**config.mk**
```make
export PLATFORM = ihp-sg13g2
export DESIGN_NAME = johnson_decoder
export DESIGN_NICKNAME = d
export VERILOG_FILES = /design/src/rtl/johnson_decoder.sv
export SDC_FILE = /design/constraint.sdc
export NUM_CORES = 1
export LEC_CHECK = 0
export BUFFER_PORTS_ARGS = -buffer_cell sg13g2_buf_4
export CELL_PAD_IN_SITES_DETAIL_PLACEMENT = 1
export CELL_PAD_IN_SITES_GLOBAL_PLACEMENT = 1
export CORE_MARGIN = 20
export CORE_UTILIZATION = 40
export CTS_BUF_LIST = sg13g2_buf_4 sg13g2_buf_8
export DETAILED_ROUTE_END_ITERATION = 10
export GPL_TIMING_DRIVEN = 0
export PLACE_DENSITY_LB_ADDON = 0.1
export SLEW_MARGIN = 15
export SYNTH_ARGS = -nofsm -noshare
export SYNTH_HDL_FRONTEND = slang
export SYNTH_SLANG_ARGS = --single-unit
```
**constraint.sdc**
```tcl
create_clock -name clk -period 2.8 [get_ports clk]
set_input_delay 0.14 -clock clk [delete_from_list [all_inputs] [get_ports clk]]
set_output_delay 0.14 -clock clk [all_outputs]
set_load 0.005 [all_outputs]
```
**src/rtl/johnson_decoder.sv**
```systemverilog
// ----------------------------------------------------------------------------
// johnson_decoder
//
// Receive-side companion to a low-power Johnson counter. Each enabled cycle
// the N-bit Johnson state on q_in is decoded to a binary phase index and a
// one-hot phase vector, checked for illegal codes and non-adjacent steps, and
// fed to a lock state machine (UNLOCKED -> ACQUIRE -> LOCKED). Errors are
// counted in a saturating counter. Downstream logic should trust the phase
// only while locked is high.
//
// Ports:
//   clk           in   1      rising-edge clock
//   reset         in   1      asynchronous, active-high reset
//   sample_en     in   1      capture and evaluate q_in this cycle
//   q_in          in   N      Johnson state, bit 0 fed by the inverted MSB
//   clear_err     in   1      synchronous clear of err_count (wins over +1)
//   phase         out  PW     decoded phase index, 0..2N-1
//   phase_onehot  out  2N     one-hot of phase, zero until a legal code seen
//   code_valid    out  1      last sampled code was legal
//   step_err      out  1      one-cycle pulse on illegal code / illegal jump
//   locked        out  1      lock state machine is in LOCKED
//   err_count     out  ERR_W  saturating error count
//
// All outputs are registered; results of a sample taken on edge t are visible
// after edge t. q_in is assumed already synchronous to clk.
// ----------------------------------------------------------------------------
module johnson_decoder #(
    parameter int N        = 4,
    parameter int LOCK_CNT = 3,
    parameter int ERR_W    = 8,
    localparam int PW      = $clog2(2 * N)
) (
    input  logic               clk,
    input  logic               reset,
    input  logic               sample_en,
    input  logic [N-1:0]       q_in,
    input  logic               clear_err,
    output logic [PW-1:0]      phase,
    output logic [2*N-1:0]     phase_onehot,
    output logic               code_valid,
    output logic               step_err,
    output logic               locked,
    output logic [ERR_W-1:0]   err_count
);

    localparam int GW = $clog2(LOCK_CNT + 1);

    localparam logic [1:0] ST_UNLOCKED = 2'd0;
    localparam logic [1:0] ST_ACQUIRE  = 2'd1;
    localparam logic [1:0] ST_LOCKED   = 2'd2;

    // Legal Johnson code for phase k: the first N+1 phases fill ones from
    // bit 0 upward, the remaining phases clear ones from bit 0 upward.
    function automatic logic [N-1:0] f_code(input int k);
        logic [N-1:0] v;
        for (int b = 0; b < N; b++) begin
            v[b] = (k <= N) ? (b < k) : (b >= (k - N));
        end
        return v;
    endfunction

    logic [1:0]         r_state;
    logic [GW-1:0]      r_good_cnt;
    logic [PW-1:0]      r_phase;
    logic [2*N-1:0]     r_onehot;
    logic               r_code_valid;
    logic               r_step_err;
    logic               r_locked;
    logic [ERR_W-1:0]   r_err_count;

    logic               w_legal;
    logic [PW-1:0]      w_new_phase;
    logic [2*N-1:0]     w_new_onehot;
    logic [PW-1:0]      w_next_ref;
    logic               w_adjacent;
    logic               w_hold;
    logic               w_err;
    logic [1:0]         w_state_nxt;
    logic [GW-1:0]      w_good_nxt;

    // Decode q_in against every legal code. r_phase doubles as the reference
    // phase, since it always holds the last legal phase seen.
    always_comb begin
        // NOTE: every signal gets a default before any branch so no latch is inferred.
        w_legal      = 1'b0;
        w_new_phase  = '0;
        w_new_onehot = '0;
        for (int k = 0; k < 2 * N; k++) begin
            if (q_in == f_code(k)) begin
                w_legal     = 1'b1;
                w_new_phase = PW'(k);
            end
        end
        w_new_onehot[w_new_phase] = 1'b1;
    end

    // Wrap explicitly: 2N need not be a power of two.
    assign w_next_ref = (r_phase == PW'(2 * N - 1)) ? '0 : r_phase + 1'b1;
    assign w_adjacent = (w_new_phase == w_next_ref);
    assign w_hold     = (w_new_phase == r_phase);

    // Lock state machine and error detection.
    always_comb begin
        w_state_nxt = r_state;
        w_good_nxt  = r_good_cnt;
        w_err       = 1'b0;
        if (sample_en) begin
            if (!w_legal) begin
                w_err       = 1'b1;
                w_state_nxt = ST_UNLOCKED;
                w_good_nxt  = '0;
            end else begin
                case (r_state)
                    ST_UNLOCKED: begin
                        w_state_nxt = ST_ACQUIRE;
                        w_good_nxt  = '0;
                    end
                    ST_ACQUIRE: begin
                        if (w_adjacent) begin
                            w_good_nxt = r_good_cnt + 1'b1;
                            if (r_good_cnt == GW'(LOCK_CNT - 1)) begin
                                w_state_nxt = ST_LOCKED;
                            end
                        end else if (!w_hold) begin
                            w_err      = 1'b1;
                            w_good_nxt = '0;
                        end
                    end
                    ST_LOCKED: begin
                        if (!w_adjacent && !w_hold) begin
                            w_err       = 1'b1;
                            w_state_nxt = ST_ACQUIRE;
                            w_good_nxt  = '0;
                        end
                    end
                    default: begin
                        w_state_nxt = ST_UNLOCKED;
                        w_good_nxt  = '0;
                    end
                endcase
            end
        end
    end

    always_ff @(posedge clk or posedge reset) begin
        if (reset) begin
            r_state      <= ST_UNLOCKED;
            r_good_cnt   <= '0;
            r_phase      <= '0;
            r_onehot     <= '0;
            r_code_valid <= 1'b0;
            r_step_err   <= 1'b0;
            r_locked     <= 1'b0;
            r_err_count  <= '0;
        end else begin
            // NOTE: non-blocking assignments so every register samples pre-edge values.
            r_state    <= w_state_nxt;
            r_good_cnt <= w_good_nxt;
            r_locked   <= (w_state_nxt == ST_LOCKED);
            r_step_err <= w_err;
            if (sample_en) begin
                r_code_valid <= w_legal;
                if (w_legal) begin
                    r_phase  <= w_new_phase;
                    r_onehot <= w_new_onehot;
                end
            end
            if (clear_err) begin
                r_err_count <= '0;
            end else if (w_err && (r_err_count != {ERR_W{1'b1}})) begin
                r_err_count <= r_err_count + 1'b1;
            end
        end
    end

    assign phase        = r_phase;
    assign phase_onehot = r_onehot;
    assign code_valid   = r_code_valid;
    assign step_err     = r_step_err;
    assign locked       = r_locked;
    assign err_count    = r_err_count;

endmodule

```
# Yosys cells after proc, flatten, opt, wreduce, memory -nomap -nowiden
# Cells that the tools add are included.
# W data, S select, Z words.
[word_totals]
wordCells = 77
input_bits = 8
ff_bits = 26
[op_classes]
eq_ne = 17
n_mux = 37
n_reduce_logical = 10
n_lt_le_gt_ge = 2
n_addsub = 3
[ops]
columns = ["cell", "count"]
rows = [
  ["$mux W3", 7],
  ["$mux W2", 9],
  ["$eq A4 B4 Y1 const B", 4],
  ["$mux W8", 2],
  ["$mux W1", 15],
  ["$add A8 B1 Y8 const B", 1],
  ["$ne A8 B8 Y1 const B", 1],
  ["$eq A2 B2 Y1 const B", 3],
  ["$eq A3 B3 Y1", 2],
  ["$pmux W2 S3", 1],
  ["$eq A4 B1 Y1 const B", 1],
  ["$eq A4 B2 Y1 const B", 1],
  ["$eq A4 B3 Y1 const B", 1],
  ["$logic_not A4 Y1", 1],
  ["$lt A3 B4 Y1 const B", 1],
  ["$ne A4 B4 Y1 const B", 1],
  ["$pmux W2 S2", 1],
  ["$add A3 B1 Y3 const B", 1],
  ["$demux W1 S3", 1],
  ["$eq A3 B3 Y1 const B", 1],
  ["$ge A3 B1 Y1 const B", 1],
  ["$logic_and A1 B1 Y1", 3],
  ["$ne A3 B3 Y1 const B", 1],
  ["$reduce_and A3 Y1", 1],
  ["7 further kinds", 8],
]

# Depth between registers and ports, before layout
# Gate-level depths: netlist (run 1).
[depth]
ltp_word = 18
mapped_depth = 10
depth_no_buf = 7

# Worst setup path after synthesis (run 1)
# Ideal clock, no wire load.
[synth_path]
path_type = "input port to flip-flop"
from = "in q_in[3]"
to = "reg r_err_count[5], in the netlist err_count[5]"
setup_ns = 0.138
path_stages = 9
path_slack_ns = 1.497
t_arrival_ns = 1.165
t_required_ns = 2.662
path_cell_list = "buf_16 -> nand2b_2 -> a21o_2 -> a221oi_1 -> nand3b_1 -> o21ai_1 -> buf_4 -> nand4_1 -> a221oi_1"
[synth_between]
elab_chain_len = 17
[synth_rtl]
columns = ["element", "line", "text"]
rows = [
  ["from (decl)", "36", "input logic [N-1:0] q_in,"],
  ["$eq A4 B1 Y1", "89", "if (q_in == f_code(k)) begin"],
  ["$mux W1", "89", ""],
  ["$mux W3 (6 in series)", "89", ""],
  ["$eq A3 B3 Y1, on equally long branches", "99, 100", ""],
  ["$logic_not A1 Y1", "130", "if (!w_adjacent && !w_hold) begin"],
  ["$logic_and A1 B1 Y1", "130", ""],
  ["$mux W1", "130", ""],
  ["$pmux W1 S2", "113", "case (r_state)"],
  ["$mux W1 (*)", "108", "if (!w_legal) begin"],
  ["$mux W1 (*)", "107", "if (sample_en) begin"],
  ["named net w_err", "77", "logic w_err;"],
  ["$logic_and A1 B1 Y1 (*)", "170", "end else if (w_err && (r_err_count != {ERR_W{1'b1}})) begin"],
  ["$reduce_bool A2 Y1 (no line) (*)", "--", ""],
  ["to (signal assigned)", "171", "r_err_count <= r_err_count + 1'b1;"],
  ["to (decl)", "69", "logic [ERR_W-1:0] r_err_count;"],
]
# Mark *: on every way through the listed nets, which the timed path passes. The rest lies on a longest branch.
# A chain may end at the register's enable or synchronous reset.

# Final worst setup path (run 1)
# Ends and elaborated chain as after synthesis.

==> results of run 1 <==
worst register-to-register path, stage by stage, from the launching register on:
cell      delay (ns)
dfrbpq_1        0.22
buf_2           0.11
buf_1           0.15
or2_1           0.11
a21oi_1         0.04
nor4_1          0.24
a22oi_1         0.12
o21ai_1         0.12
buf_4           0.17
buf_1           0.15
nand4_1         0.14
a221oi_1        0.13
registers in the layout, indices dropped and copies added (netlist names):
name and count:
locked 1, r_state 2, phase_onehot 8, phase 3
code_valid 1, r_good_cnt 2, step_err 1, err_count 8
per-layer routing:
| metal | part of all wire, % | vias up |
|---|---|---|
| Metal1 | - | 874 |
| Metal5 | 0 | - |
| Metal4 | 1.3 | 0 |
| Metal3 | 48 | 14 |
| Metal2 | 51 | 800 |
cell usage in the layout, fill, tap and decap left out, types with 13 or more instances in the layout:
cell type | Yosys | layout
nand3_1 | 15 | 15
nor2_1 | 13 | 13
o21ai_1 | 27 | 27
a21oi_1 | 18 | 18
buf_1 | 6 | 22
nand2_1 | 15 | 15
dfrbpq_1 | 26 | 26
inv_1 | 13 | 15
buf_4 | 1 | 34
worst max path at each step:
stage	slack [ns]	cells past startpoint	startpoint	endpoint
2_1_floorplan	1.50	9	q_in[3]	err_count[5]
3_3_place_gp	1.15	10	q_in[0]	err_count[1]
3_5_place_dp	0.66	13	q_in[3]	err_count[5]
4_1_cts	0.86	13	q_in[3]	err_count[5]
5_1_grt	0.65	13	q_in[3]	err_count[1]
6_report	0.84	13	q_in[3]	err_count[5]
cell families (layout without fill, tap and decap cells):
logic type      Yosys count  after routing  share of synthesized area (%)
compound gates           61             61                           19.8
mux                       5              5                           2.93
flops                    26             26                           41.1
buf+inv                  25             76                           7.73
simple gates             93             93                           27.5
xor+xnor                  2              2                          0.937
power by group through the flow:
stage | logic, uW | registers [uW] | clock network, uW
after floorplan | 104 | 557 | 0
after global placement | 167 | 561 | 0
after detailed placement | 177 | 562 | 0
after CTS | 178 | 555 | 156
after global routing | 196 | 557 | 170
final | 177 | 555 | 148
per-stage QoR:
stage / total power [uW] / worst slack [ns]
floorplan: 662 / 1.50
global placement: 729 / 1.15
detailed placement: 739 / 0.660
CTS: 889 / 0.862
global route: 923 / 0.651
finish: 880 / 0.837
final cells by class:
cell class              instances  area share, %
plain buffers                  12           4.56
clock buffers                   5           1.96
clock inverters                 2          0.294
inverters                      13           1.91
multi-input cells             161           42.8
flip-flops and latches         26           34.4
repair buffers                 44           14.1
==> results.txt, run 1 <==
- Setup TNS Final: 0 ns
- FF/Latch Area: 1270 um2
* Synth unique cells: 32
* Global-route wire length before repair: 11.3 mm
- The initial antenna violation count came to 0.
- Crit path buf inv count: 6
- Net count, final: 271
* Wire length reported by the detailed router: 7.04 mm
* Synth Warn #: 1
* Number of filler instances in the final layout: 523
- Along the worst hold path, the cell count comes to 3.
* Power Dens Cells: 238 nW/um2
- In this run, post-CTS repair resized a total of 0 instances.
* Total half-perimeter wirelength after legalization and detailed placement: 5.63 mm
- Post-synthesis instance area: 3100 um2
- Max Clock Skew: 0.00391 ns
- Kind of path behind the tightest hold check: in -> reg
* Buffers from clock root to sink, at most: 2
* R2R depth: 11
- Entering global routing, the biggest net connects 9 pins.
- Clock transition at the registers of the reported paths: 0.05 ns
* Largest area contributor in the synthesized netlist: dfrbpq_1
* Fraction of Metal3 tracks used by global routing: 10.3%
* I/O Buffers: 28
- Yosys reg bits: 26
- Sequential share of the synthesized area: 41.1%
- Final hold analysis gives a worst-case slack of 0.180 ns.
- Cell Count Post-Placement: 256
* Gpl congestion: 0.460
* Post-layout utilization of the core: 51.0%
* Period minus WS final: 1.96 ns
- The worst setup path is captured at a flip-flop.
- Drt initial violations: 108
- Metal2 Resource Use GR: 14.6%
* Startpoint of the tightest hold check path: clear_err
- Net switching is 21.5% of the power.
- The run finished with clean final reports.
* Internal power of the cells: 691 uW
- Multi-input gate area: 1580 um2
- TritonCTS clock tree: done
- Number of tap instances: 0
* CP max stage cell: nor4_1
- Required time reported for the critical path endpoint: 2.86 ns
* Area fraction of the dominant cell type after synthesis: 41.1%
- Broken down by cell family, the worst path's largest delay share belongs to buffers and inverters.
* Final Hold Fails: 0
* Reg2reg end: err_count[5]
- Starting density of the core: 42.6%
- Via count of the first global-routing pass: 1810
* Relative contribution of combinational cells to total power: 20.2%
* Final Cycle Share: 70.1%
* Gate Count Post-Synth: 212
* Number of H-tree levels: 2
- In the routed layout, each cell is associated on average with a via count of 6.42.
- Syn Nets: 220
- Global routing used 0% of the available Metal4 tracks.
- Maximum achievable frequency: 509 MHz
* Layout overhead on the synthesized area: 19.6%
* Most numerous cell in the Yosys netlist: o21ai_1
- Post-route ant nets: 0
- For the worst-skew pair, the clock arrives at the later sink with an insertion delay of 0.19 ns.
- On the worst path, the slowest cell contributes a delay of 0.24 ns.
- After floorplanning, the core was divided into 22 placement rows.
- First drt pass iteration count: 4
* Arrival @ worst endpoint: 2.02 ns
- Fin. max-slew vios: 0
- RSZ-0062 raised after global routing: no
- Die Height: 128 um
- Metal4 wire len: 91 um
- MaxCap Viol Count: 0
- After the flow finishes, the layout carries non-filler instances totaling 263.
- Wire length on Metal3: 3.36 mm
- For hold timing, the worst endpoint is err_count[5].
* Cts hold-fix bufs: 0
* Vias after detailed routing: 1688
- Critical path fanouts, max: 8
- Sum of routed wire segments on Metal2: 3.59 mm
- Cells with a size suffix above 1 make up 16.0% of the layout.
- The region available for standard cell placement spans 7260 um2.
- Setup slack on the worst flop-to-flop path: 0.95 ns
* Net switching power: 189 uW
* Category of the most critical setup path: in -> reg
- The root buffer cell chosen for the clock tree is buf_4.
* Cell types with the highest counts after synthesis: o21ai_1, dfrbpq_1, a21oi_1, nand2_1, nand3_1
- Io pins: 30
- The floorplan step set the die width to 128 um.
* Setup violation total in the final timing report: 0
- Post-layout instance area: 3700 um2
- For this run, the total global-route usage over all layers was measured as 6.10%.
- Aggregate global routing overflow: 0
- Syn Area/Cell: 14.6 um2
- For this run, design rule violations remaining after detail routing come to 0.
- Cells along the critical path: buf_16, buf_1, buf_8, buf_1, or2_1, a21oi_1, nor4_1, a22oi_1, o21ai_1, buf_4, buf_1, nand4_1, a221oi_1
- Measured against its own limit, the worst slew margin works out to 88.8%.
* Top flip-flop cell by instance count after synthesis: dfrbpq_1
- Worst voltage drop across the vdd grid: 0.00136 V
- Sinks on the clock net: 26
* Die area: 16400 um2
- At the pin with the least slew margin, the transition time is 0.280 ns.
* Per-cell routed wire length: 26.8 um
- Pins over their fanout limit: 0
- Reported leakage power: 0.220 uW
- Clock network power share: 16.8%
- Startpoint of the worst-slack reg-to-reg timing path: phase[0]
* Setup Fix Bufs, Post-CTS: 0
- In this design, the critical path's most frequently occurring cell is buf_1.
- Sequential cells account for 63.0% of the total power.
- In the post-synthesis netlist, the biggest area contributors are dfrbpq_1, o21ai_1, a21oi_1.
- Area after DPL: 3620 um2
- Type of element launching the critical path: input pin
- Number of CTS-inserted buffers: 5
- 0 antenna diodes ended up in the layout.
- Busiest layer in global routing: Metal2
No activity file was read; power rests on OpenSTA's default activity.
==> run 2: changes to the inputs <==
--- a/config.mk
+++ b/config.mk
@@ -5,11 +5,12 @@
 export SDC_FILE = /design/constraint.sdc
 export NUM_CORES = 1
 export LEC_CHECK = 0
+export ABC_AREA = 1
 export BUFFER_PORTS_ARGS = -buffer_cell sg13g2_buf_4
 export CELL_PAD_IN_SITES_DETAIL_PLACEMENT = 1
 export CELL_PAD_IN_SITES_GLOBAL_PLACEMENT = 1
 export CORE_MARGIN = 20
-export CORE_UTILIZATION = 40
+export CORE_UTILIZATION = 39
 export CTS_BUF_LIST = sg13g2_buf_4 sg13g2_buf_8
 export DETAILED_ROUTE_END_ITERATION = 10
 export GPL_TIMING_DRIVEN = 0
==> constraint.sdc (replaced) <==
create_clock -name clk -period 1.57 [get_ports clk]
set_input_delay 0.0785 -clock clk [delete_from_list [all_inputs] [get_ports clk]]
set_output_delay 0.0785 -clock clk [all_outputs]
set_load 0.005 [all_outputs]
==> run 2 against run 1 <==
Utilization shrank 0.82 points. Sequential power grew 82%. Largest power group unchanged. Critical path depth grew 3. Critical path type is now reg -> reg. Cell area shrank 12%. Synthesized area shrank 15%. Worst hold slack lost 0.079 ns.
==> results.txt, run 2 <==
* Status: complete, no violations
- Among all cell types in the netlist, the one instantiated most often is nand2_1.
- The switching share of total power is 21.0% (-0.45 points).
* Via count of the first global-routing pass: 1437 (-21%)
- Internal power of the cells: 1240 uW (+79%)
* Share of cells above drive strength 1: 19.9% (+3.9 points)
- The first-pass GRT wire length is 9.20 mm (-18%).
- The netlist area before placement is 2640 um2 (-15%).
- Setup TNS Final: 0 ns (unchanged)
- Worst setup margin: 0.132 ns (-0.705 ns)
- Horiz. Die Dim: 122 um (-4.4%)
- TritonCTS clock tree: done
* Largest area contributor in the synthesized netlist: dfrbpq_1
* Syn Nets: 199 (-9.5%)
- CTS placed an instance of buf_4 at the clock tree root.
- The number of warning messages in the yosys log came to 1 (unchanged).
- Number of CTS-inserted buffers: 5 (unchanged)
- Top routing layer in use: Metal4
- The number of antenna diodes was 0 (unchanged).
* Net switching power: 330 uW (+74%)
* Per-cell routed wire length: 24.5 um (-8.7%)
- First element of the critical path: err_count[1]
- The post-synthesis sequential area ratio was 48.2% (+7.1 points).
* Final Cycle Share: 91.6%
- Core area: 6520 um2 (-10%)
* Max Clock Skew: 0.0112 ns (+0.00731 ns)
- The headroom to the max-slew limit is 88.6% (-0.25 points).
- R2R depth: 16 (+5)
* Syn Area/Cell: 13.8 um2 (-5.3%)
- The clock-pin slew reported for the worst setup and hold paths after clock tree synthesis came to 0.06 ns (about the same).
- Drt initial violations: 68 (-37%)
* Setup violation total in the final timing report: 0 (unchanged)
- By area the synthesized netlist is led by dfrbpq_1, nand2_1, nor2_1.
* Part of the total power dissipated in sequential elements: 64.3% (+1.3 points)
- The proportion of power drawn by the clock network was 17.8% (+1.0 points).
- GRT Resource Usage Total: 5.59% (-0.51 points)
- The number of filler instances in the final layout is 477 (-8.8%).
- The clock latency reported for the late side of the worst-skew pair was 0.20 ns (about the same).
- STA classifies the critical path endpoint as a flip-flop.
- Worst Tran Pin Value: 0.287 ns (+0.00624 ns)
* Hold path endpoint: phase_onehot[3]
* FF/Latch Area: 1280 um2 (+0.28%)
- Commonest non-fill, non-tap cell in the layout: nand2_1
- Gate Count Post-Synth: 191 (-9.9%)
* Final Hold Fails: 0 (unchanged)
- Pin count of the biggest net entering global routing: 9 (unchanged)
* Area fraction of the dominant cell type after synthesis: 48.2% (+7.1 points)
- Post-route ant nets: 0 (unchanged)
* Period minus WS final: 1.44 ns
- For this run, the leading register cell type out of synthesis is dfrbpq_1.
- Net count, final: 249 (-8.1%)
* Maximum achievable frequency: 695 MHz
- The cell depth of the worst min-delay path is 3 (unchanged).
- Layout overhead on the synthesized area: 23.6%
- Die area: 15000 um2 (-8.7%)
- The endpoint identified for the worst register-to-register timing path is err_count[1].
* Setup slack on the worst flop-to-flop path: 0.13 ns (-0.82 ns)
- Arrival @ worst endpoint: 1.53 ns (-0.49 ns)
* Required time reported for the critical path endpoint: 1.66 ns (-1.20 ns)
- The number of max-fanout violations in the final report is 0 (unchanged).
- Leaving out fill and tap cells, the most frequent cells in the layout are nand2_1, buf_4, inv_1.
* Vias after detailed routing: 1375 (-19%)
* First drt pass iteration count: 4 (unchanged)
- The total placed instance area was 3100 um2 (-14%).
- Post-layout instance area: 3270 um2 (-12%)
* Sinks on the clock net: 26 (unchanged)
- The deepest clock path buffer count is 2 (unchanged).
* Critical path fanouts, max: 8 (unchanged)
* I/O Buffers: 28 (unchanged)
* Post-Place Worst Slack: -0.0398 ns (-0.700 ns)
- Multi-input gate area: 1160 um2 (-26%)
* Worst voltage drop across the vdd grid: 0.00399 V (+190%)
- Category of the most critical setup path: reg -> reg
* Antenna violations before repair: 0 (unchanged)
- The global placer's final weighted congestion was 0.514 (+12%).
* Number of cells in the finished layout apart from fillers: 241 (-8.4%)
- Number of tap instances: 0 (unchanged)
- The wire length on Metal3 is 2.38 mm (-29%).
- Total half-perimeter wirelength after legalization and detailed placement: 4.61 mm (-18%)
- The wire length on Metal2 came to 3.44 mm (-4.4%).
- The number of flip-flops and latches in the synthesized netlist is 26 (unchanged).
- Type of element launching the critical path: flip-flop
* Starting density of the core: 40.6% (-2.1 points)
- Relative contribution of combinational cells to total power: 17.9% (-2.3 points)
- The DRC violation count after routing came to 0 (unchanged).
* Startpoint of the tightest hold check path: q_in[2]
- The via count normalized by instance count came to 5.71 (-11%).
- Number of H-tree levels: 2 (unchanged)
- Cell types with the highest counts after synthesis: nand2_1, inv_1, dfrbpq_1, nor2_1, nand3_1
- The floorplan die height came to 122 um (-4.4%).
- The unique cell type count in the Yosys netlist is 22 (-31%).
- Io pins: 30 (unchanged)
- Metal4 wire len: 72 um (-21%)
- The cell leakage power came to 0.195 uW (-11%).
- The worst register-to-register path begins at err_count[1].
- The max capacitance violation total is 0 (unchanged).
* Power Dens Cells: 480 nW/um2 (+100%)
- The final global-route overflow total came to 0 (unchanged).
- The number of placed instances with taps included is 226 (-12%).
* Fin. max-slew vios: 0 (unchanged)
- Wire length reported by the detailed router: 5.89 mm (-16%)
- The number of rows created at floorplan is 21 (-4.5%).
- Kind of path behind the tightest hold check: in -> reg
-- run 2: stage by stage --
| step | util (%) | power [uW] | hold WS (ns) |
|---|---|---|---|
| after floorplan | - | 1160 | 0.197 |
| after global placement | 46.8 | 1280 | 0.206 |
| after detailed placement | 47.6 | 1300 | 0.208 |
| after CTS | 49.0 | 1570 | 0.00343 |
| after global routing | 50.2 | 1640 | 0.0898 |
| final | 50.2 | 1570 | 0.101 |
-- run 2: power groups by stage --
stage          sequential, uW  clock [uW]  combinational, uW
6_report                 1010         279                281
5_1_grt                  1010         315                313
4_1_cts                  1010         285                280
3_5_place_dp             1020           0                279
3_3_place_gp             1020           0                265
2_1_floorplan            1010           0                146
-- run 2: area by class of cell --
type / instances / area share, %
Sequential cell: 26 / 39.1
Clock buffer: 5 / 2.22
Buffer: 4 / 1.89
Multi-Input combinational cell: 133 / 35.6
Timing Repair Buffer: 43 / 16.0
Inverter: 28 / 4.78
Clock inverter: 2 / 0.333
-- run 2: worst max path at each step --
stage / to / slack, ns / cells after the start
6_report: err_count[1] / 0.13 / 16
5_1_grt: err_count[1] / -0.03 / 16
4_1_cts: err_count[3] / 0.05 / 16
3_5_place_dp: err_count[2] / -0.04 / 14
3_3_place_gp: err_count[3] / 0.04 / 14
2_1_floorplan: err_count[6] / 0.31 / 16
-- run 2: routing by layer --
layer	vias to the layer above	GRT usage, %
Metal1	728	-
Metal2	629	14.2
Metal3	18	8.78
Metal4	0	0
Metal5	-	0
-- run 2: kinds of logic after synthesis --
| kind of cell | count (synthesis) | synth area share, % |
|---|---|---|
| compound gates | 21 | 7.76 |
| flops | 26 | 48.2 |
| buf+inv | 32 | 8.17 |
| simple gates | 107 | 33.0 |
| mux | 1 | 0.686 |
| xor+xnor | 4 | 2.20 |
-- run 2: critical path, stage by stage (launching register included) --
cell	delay (ns)
dfrbpq_2	0.22
nand2_1	0.06
inv_1	0.06
nand2_1	0.06
inv_1	0.07
nand2_1	0.06
inv_1	0.06
nand2_1	0.07
inv_2	0.05
nand2_2	0.06
nor2b_2	0.08
nand2_2	0.08
nand3_1	0.08
buf_8	0.10
nand2_2	0.08
nand2_1	0.06
nand2_1	0.06
-- run 2: repair_timing --
action | in CTS | in global routing
resized for setup | 2 | 4
setup buffers | 0 | 7
endpoints found under the setup margin | 4 | 7
endpoints found under the hold margin | 0 | 1
hold buffers | 0 | 1
==> run 3: changes to the inputs <==
--- a/config.mk
+++ b/config.mk
@@ -14,7 +14,7 @@
 export CTS_BUF_LIST = sg13g2_buf_4 sg13g2_buf_8
 export DETAILED_ROUTE_END_ITERATION = 10
 export GPL_TIMING_DRIVEN = 0
-export PLACE_DENSITY_LB_ADDON = 0.1
+export PLACE_DENSITY = 0.88
 export SLEW_MARGIN = 15
 export SYNTH_ARGS = -nofsm -noshare
 export SYNTH_HDL_FRONTEND = slang
==> run 3 against run 2 <==
Via count fell by 3.3%. Non-clock buffer count fell by 9. Sequential share of layout area increased by 0.93 points. Power shrank 1.4%. Sequential power about the same. Global-route usage decreased by 0.29 points. Combinational power shrank 4%. Clock skew decreased by 0.0066 ns. Final cell count down 3.7%. Register-to-register slack improved by 0.03 ns. Count of clock-buffer cells in the layout unchanged.
==> results.txt, run 3 (same netlist as run 2, synthesis figures left out) <==
* Status: complete, no violations
* Gpl congestion: 0.498 (-3.1%)
- The post-detailed-route count of antenna-violating nets was 0 (unchanged).
- The cell depth of the worst min-delay path was 2 (-1).
- The layer flagged by global routing as most heavily used is Metal2.
- Cts hold-fix bufs: 0 (unchanged)
- Die Height: 122 um (unchanged)
- The DRC violation count after routing came to 0 (unchanged).
- The die boundary width is 122 um (unchanged).
- Period minus WS final: 1.41 ns (-0.0275 ns)
* Number of H-tree levels: 2 (unchanged)
- The largest voltage drop on the vdd net was 0.00487 V (+22%).
- The critical path in this run is classified as reg -> reg.
- Startpoint of the tightest hold check path: clear_err
- The final global-route overflow total was 0 (unchanged).
- First drt pass iteration count: 4 (unchanged)
- The final count of hold timing violations is 0 (unchanged).
- Required time reported for the critical path endpoint: 1.66 ns (about the same)
* Post-Place Worst Slack: 0.00586 ns (+0.0456 ns)
* Standard-cell row count: 21 (unchanged)
* Final Cycle Share: 89.9% (-1.8 points)
* Antenna diode count: 0 (unchanged)
- Highest cell delay on the worst timing path: 0.22 ns (about the same)
- The initial antenna violation count came to 0 (unchanged).
* Wire length reported by the detailed router: 5.29 mm (-10%)
- Number of CTS-inserted buffers: 5 (unchanged)
- Drt initial violations: 49 (-28%)
* Post-layout utilization of the core: 49.0% (-1.2 points)
* Capturing element type of the critical path: flip-flop
* Io pins: 30 (unchanged)
- Cell Count Post-Placement: 225 (-0.44%)
- Total half-perimeter wirelength after legalization and detailed placement: 4.31 mm (-6.5%)
* Vias after detailed routing: 1329 (-3.3%)
- Max Clock Skew: 0.00462 ns (-0.00660 ns)
* Starting density of the core: 40.6% (unchanged)
- The worst register-to-register path begins at err_count[0].
* Setup slack on the worst flop-to-flop path: 0.16 ns (+0.03 ns)
- The headroom to the max-slew limit is 87.8% (-0.79 points).
* Critical path's most frequent cell: nand2_1
- Type of element launching the critical path: flip-flop
- The floorplan die area came to 15000 um2 (unchanged).
- The sink count of the clock tree was 26 (unchanged).
- TritonCTS built the clock tree.
- Reported leakage power: 0.196 uW (+0.52%)
* Core area: 6520 um2 (unchanged)
- Number of filler instances in the final layout: 489 (+2.5%)
- Net count, final: 240 (-3.6%)
* Arrival @ worst endpoint: 1.50 ns (-0.03 ns)
- The global-route total usage across every layer came to 5.30% (-0.29 points).
- The share of layout cells above drive strength 1 was 20.3% (+0.34 points).
* Kind of path behind the tightest hold check: in -> reg
- The Metal3 global-route usage came to 7.97% (-0.81 points).
- Worst Tran Pin Value: 0.307 ns (+0.0199 ns)
- The slack of the critical path was 0.159 ns (+0.0275 ns).
- The number of max-fanout violations in the final report was 0 (unchanged).
- Number of cells in the finished layout apart from fillers: 232 (-3.7%)
* Vias per cell: 5.73 (+0.40%)
- The clock latency reported for the late side of the worst-skew pair came to 0.20 ns (about the same).
* Hold path endpoint: err_count[7]
- I/O Buffers: 28 (unchanged)
- Setup TNS Final: 0 ns (unchanged)
- Commonest cells after routing, fill and taps aside: nand2_1, buf_4, inv_1
- Via count of the first global-routing pass: 1403 (-2.4%)
* Metal2 Resource Use GR: 14.0% (-0.26 points)
- The number of tap instances came to 0 (unchanged).
- The biggest fanout along the worst timing path was 8 (unchanged).
* CTS Root Cell: buf_4
- The buffers inserted during post-CTS setup optimization is 0 (unchanged).
- The max capacitance violation total was 0 (unchanged).
- Power Dens Cells: 485 nW/um2 (+0.94%)
- Clock transition at the registers of the reported paths: 0.05 ns (about the same)
* CP max stage cell: dfrbpq_2
- The global routing Metal4 resource utilization came to 0% (unchanged).
* Maximum achievable frequency: 709 MHz (+1.9%)
- Setup violation total in the final timing report: 0 (unchanged)
- Fin. max-slew vios: 0 (unchanged)
* RSZ-0062 raised after global routing: no
* Per-cell routed wire length: 22.8 um (-6.8%)
- Cells along the critical path: nand2_1, inv_1, nand2_1, inv_1, nand2_1, inv_1, nand2_1, inv_1, nand2_2, nor2b_2, nand2_2, nand3_1, buf_8, nand2_2, nand2_1, nand2_1
* R2R depth: 16 (unchanged)
* Buffers from clock root to sink, at most: 2 (unchanged)
- The largest net degree at the start of global routing came to 9 (unchanged).
* Reg2reg end: err_count[6]
* Global-route wire length before repair: 8.67 mm (-5.8%)
- The library cell used most frequently in the layout, excluding fill and tap cells, is nand2_1.
- Layout overhead on the synthesized area: 20.7%
==> run 3: final cells by class <==
| class | count | area [um2] | area share (%) |
|---|---|---|---|
| clock buffer | 5 | 72.6 | 2.27 |
| buffer | 4 | 61.7 | 1.93 |
| sequential | 26 | 1280 | 40.0 |
| multi-input combinational | 133 | 1160 | 36.5 |
| inverter | 28 | 154 | 4.83 |
| clock inverter | 2 | 10.9 | 0.341 |
| timing repair buffer | 34 | 450 | 14.1 |
==> run 3: where the power goes <==
part	internal (uW)	switching [uW]
Clock	122	143
Sequential	978	32.1
Combinational	135	136
Total	1240	311
==> run 3: layer usage <==
layer | share of wire [%] | wire, um
Metal5 | 0 | 0
Metal4 | 1.9 | 100
Metal3 | 42 | 2210
Metal2 | 56 | 2980
==> run 3: worst max-delay path, delay by kind of cell (launching register included) <==
kind	cells	cell delay [ns]
buf+inv	5	0.37
flops	1	0.22
simple gates	11	0.72
==> run 3: worst max-delay path by stage <==
stage / startpoint / to / depth (start not counted)
detailed placement: err_count[0] / err_count[3] / 16
floorplan: err_count[0] / err_count[6] / 16
global placement: q_in[0] / err_count[3] / 14
finish: err_count[0] / err_count[6] / 16
global route: err_count[0] / err_count[3] / 16
CTS: err_count[0] / err_count[3] / 16
==> run 3: what timing repair did <==
item / 4_1_cts / 5_1_grt
resized for setup: 1 / 4
setup endpoints to repair: 2 / 7
cloned: 0 / 0
==> run 3: through the flow <==
| stage | area [um2] | hold slack, ns | power, uW |
|---|---|---|---|
| 6_report | 3190 | 0.00556 | 1550 |
| 5_1_grt | 3190 | 0.00112 | 1610 |
| 4_1_cts | 3180 | 0.00358 | 1560 |
| 3_5_place_dp | 3090 | 0.213 | 1300 |
| 3_3_place_gp | 3050 | 0.207 | 1280 |
| 2_1_floorplan | 2640 | 0.197 | 1160 |
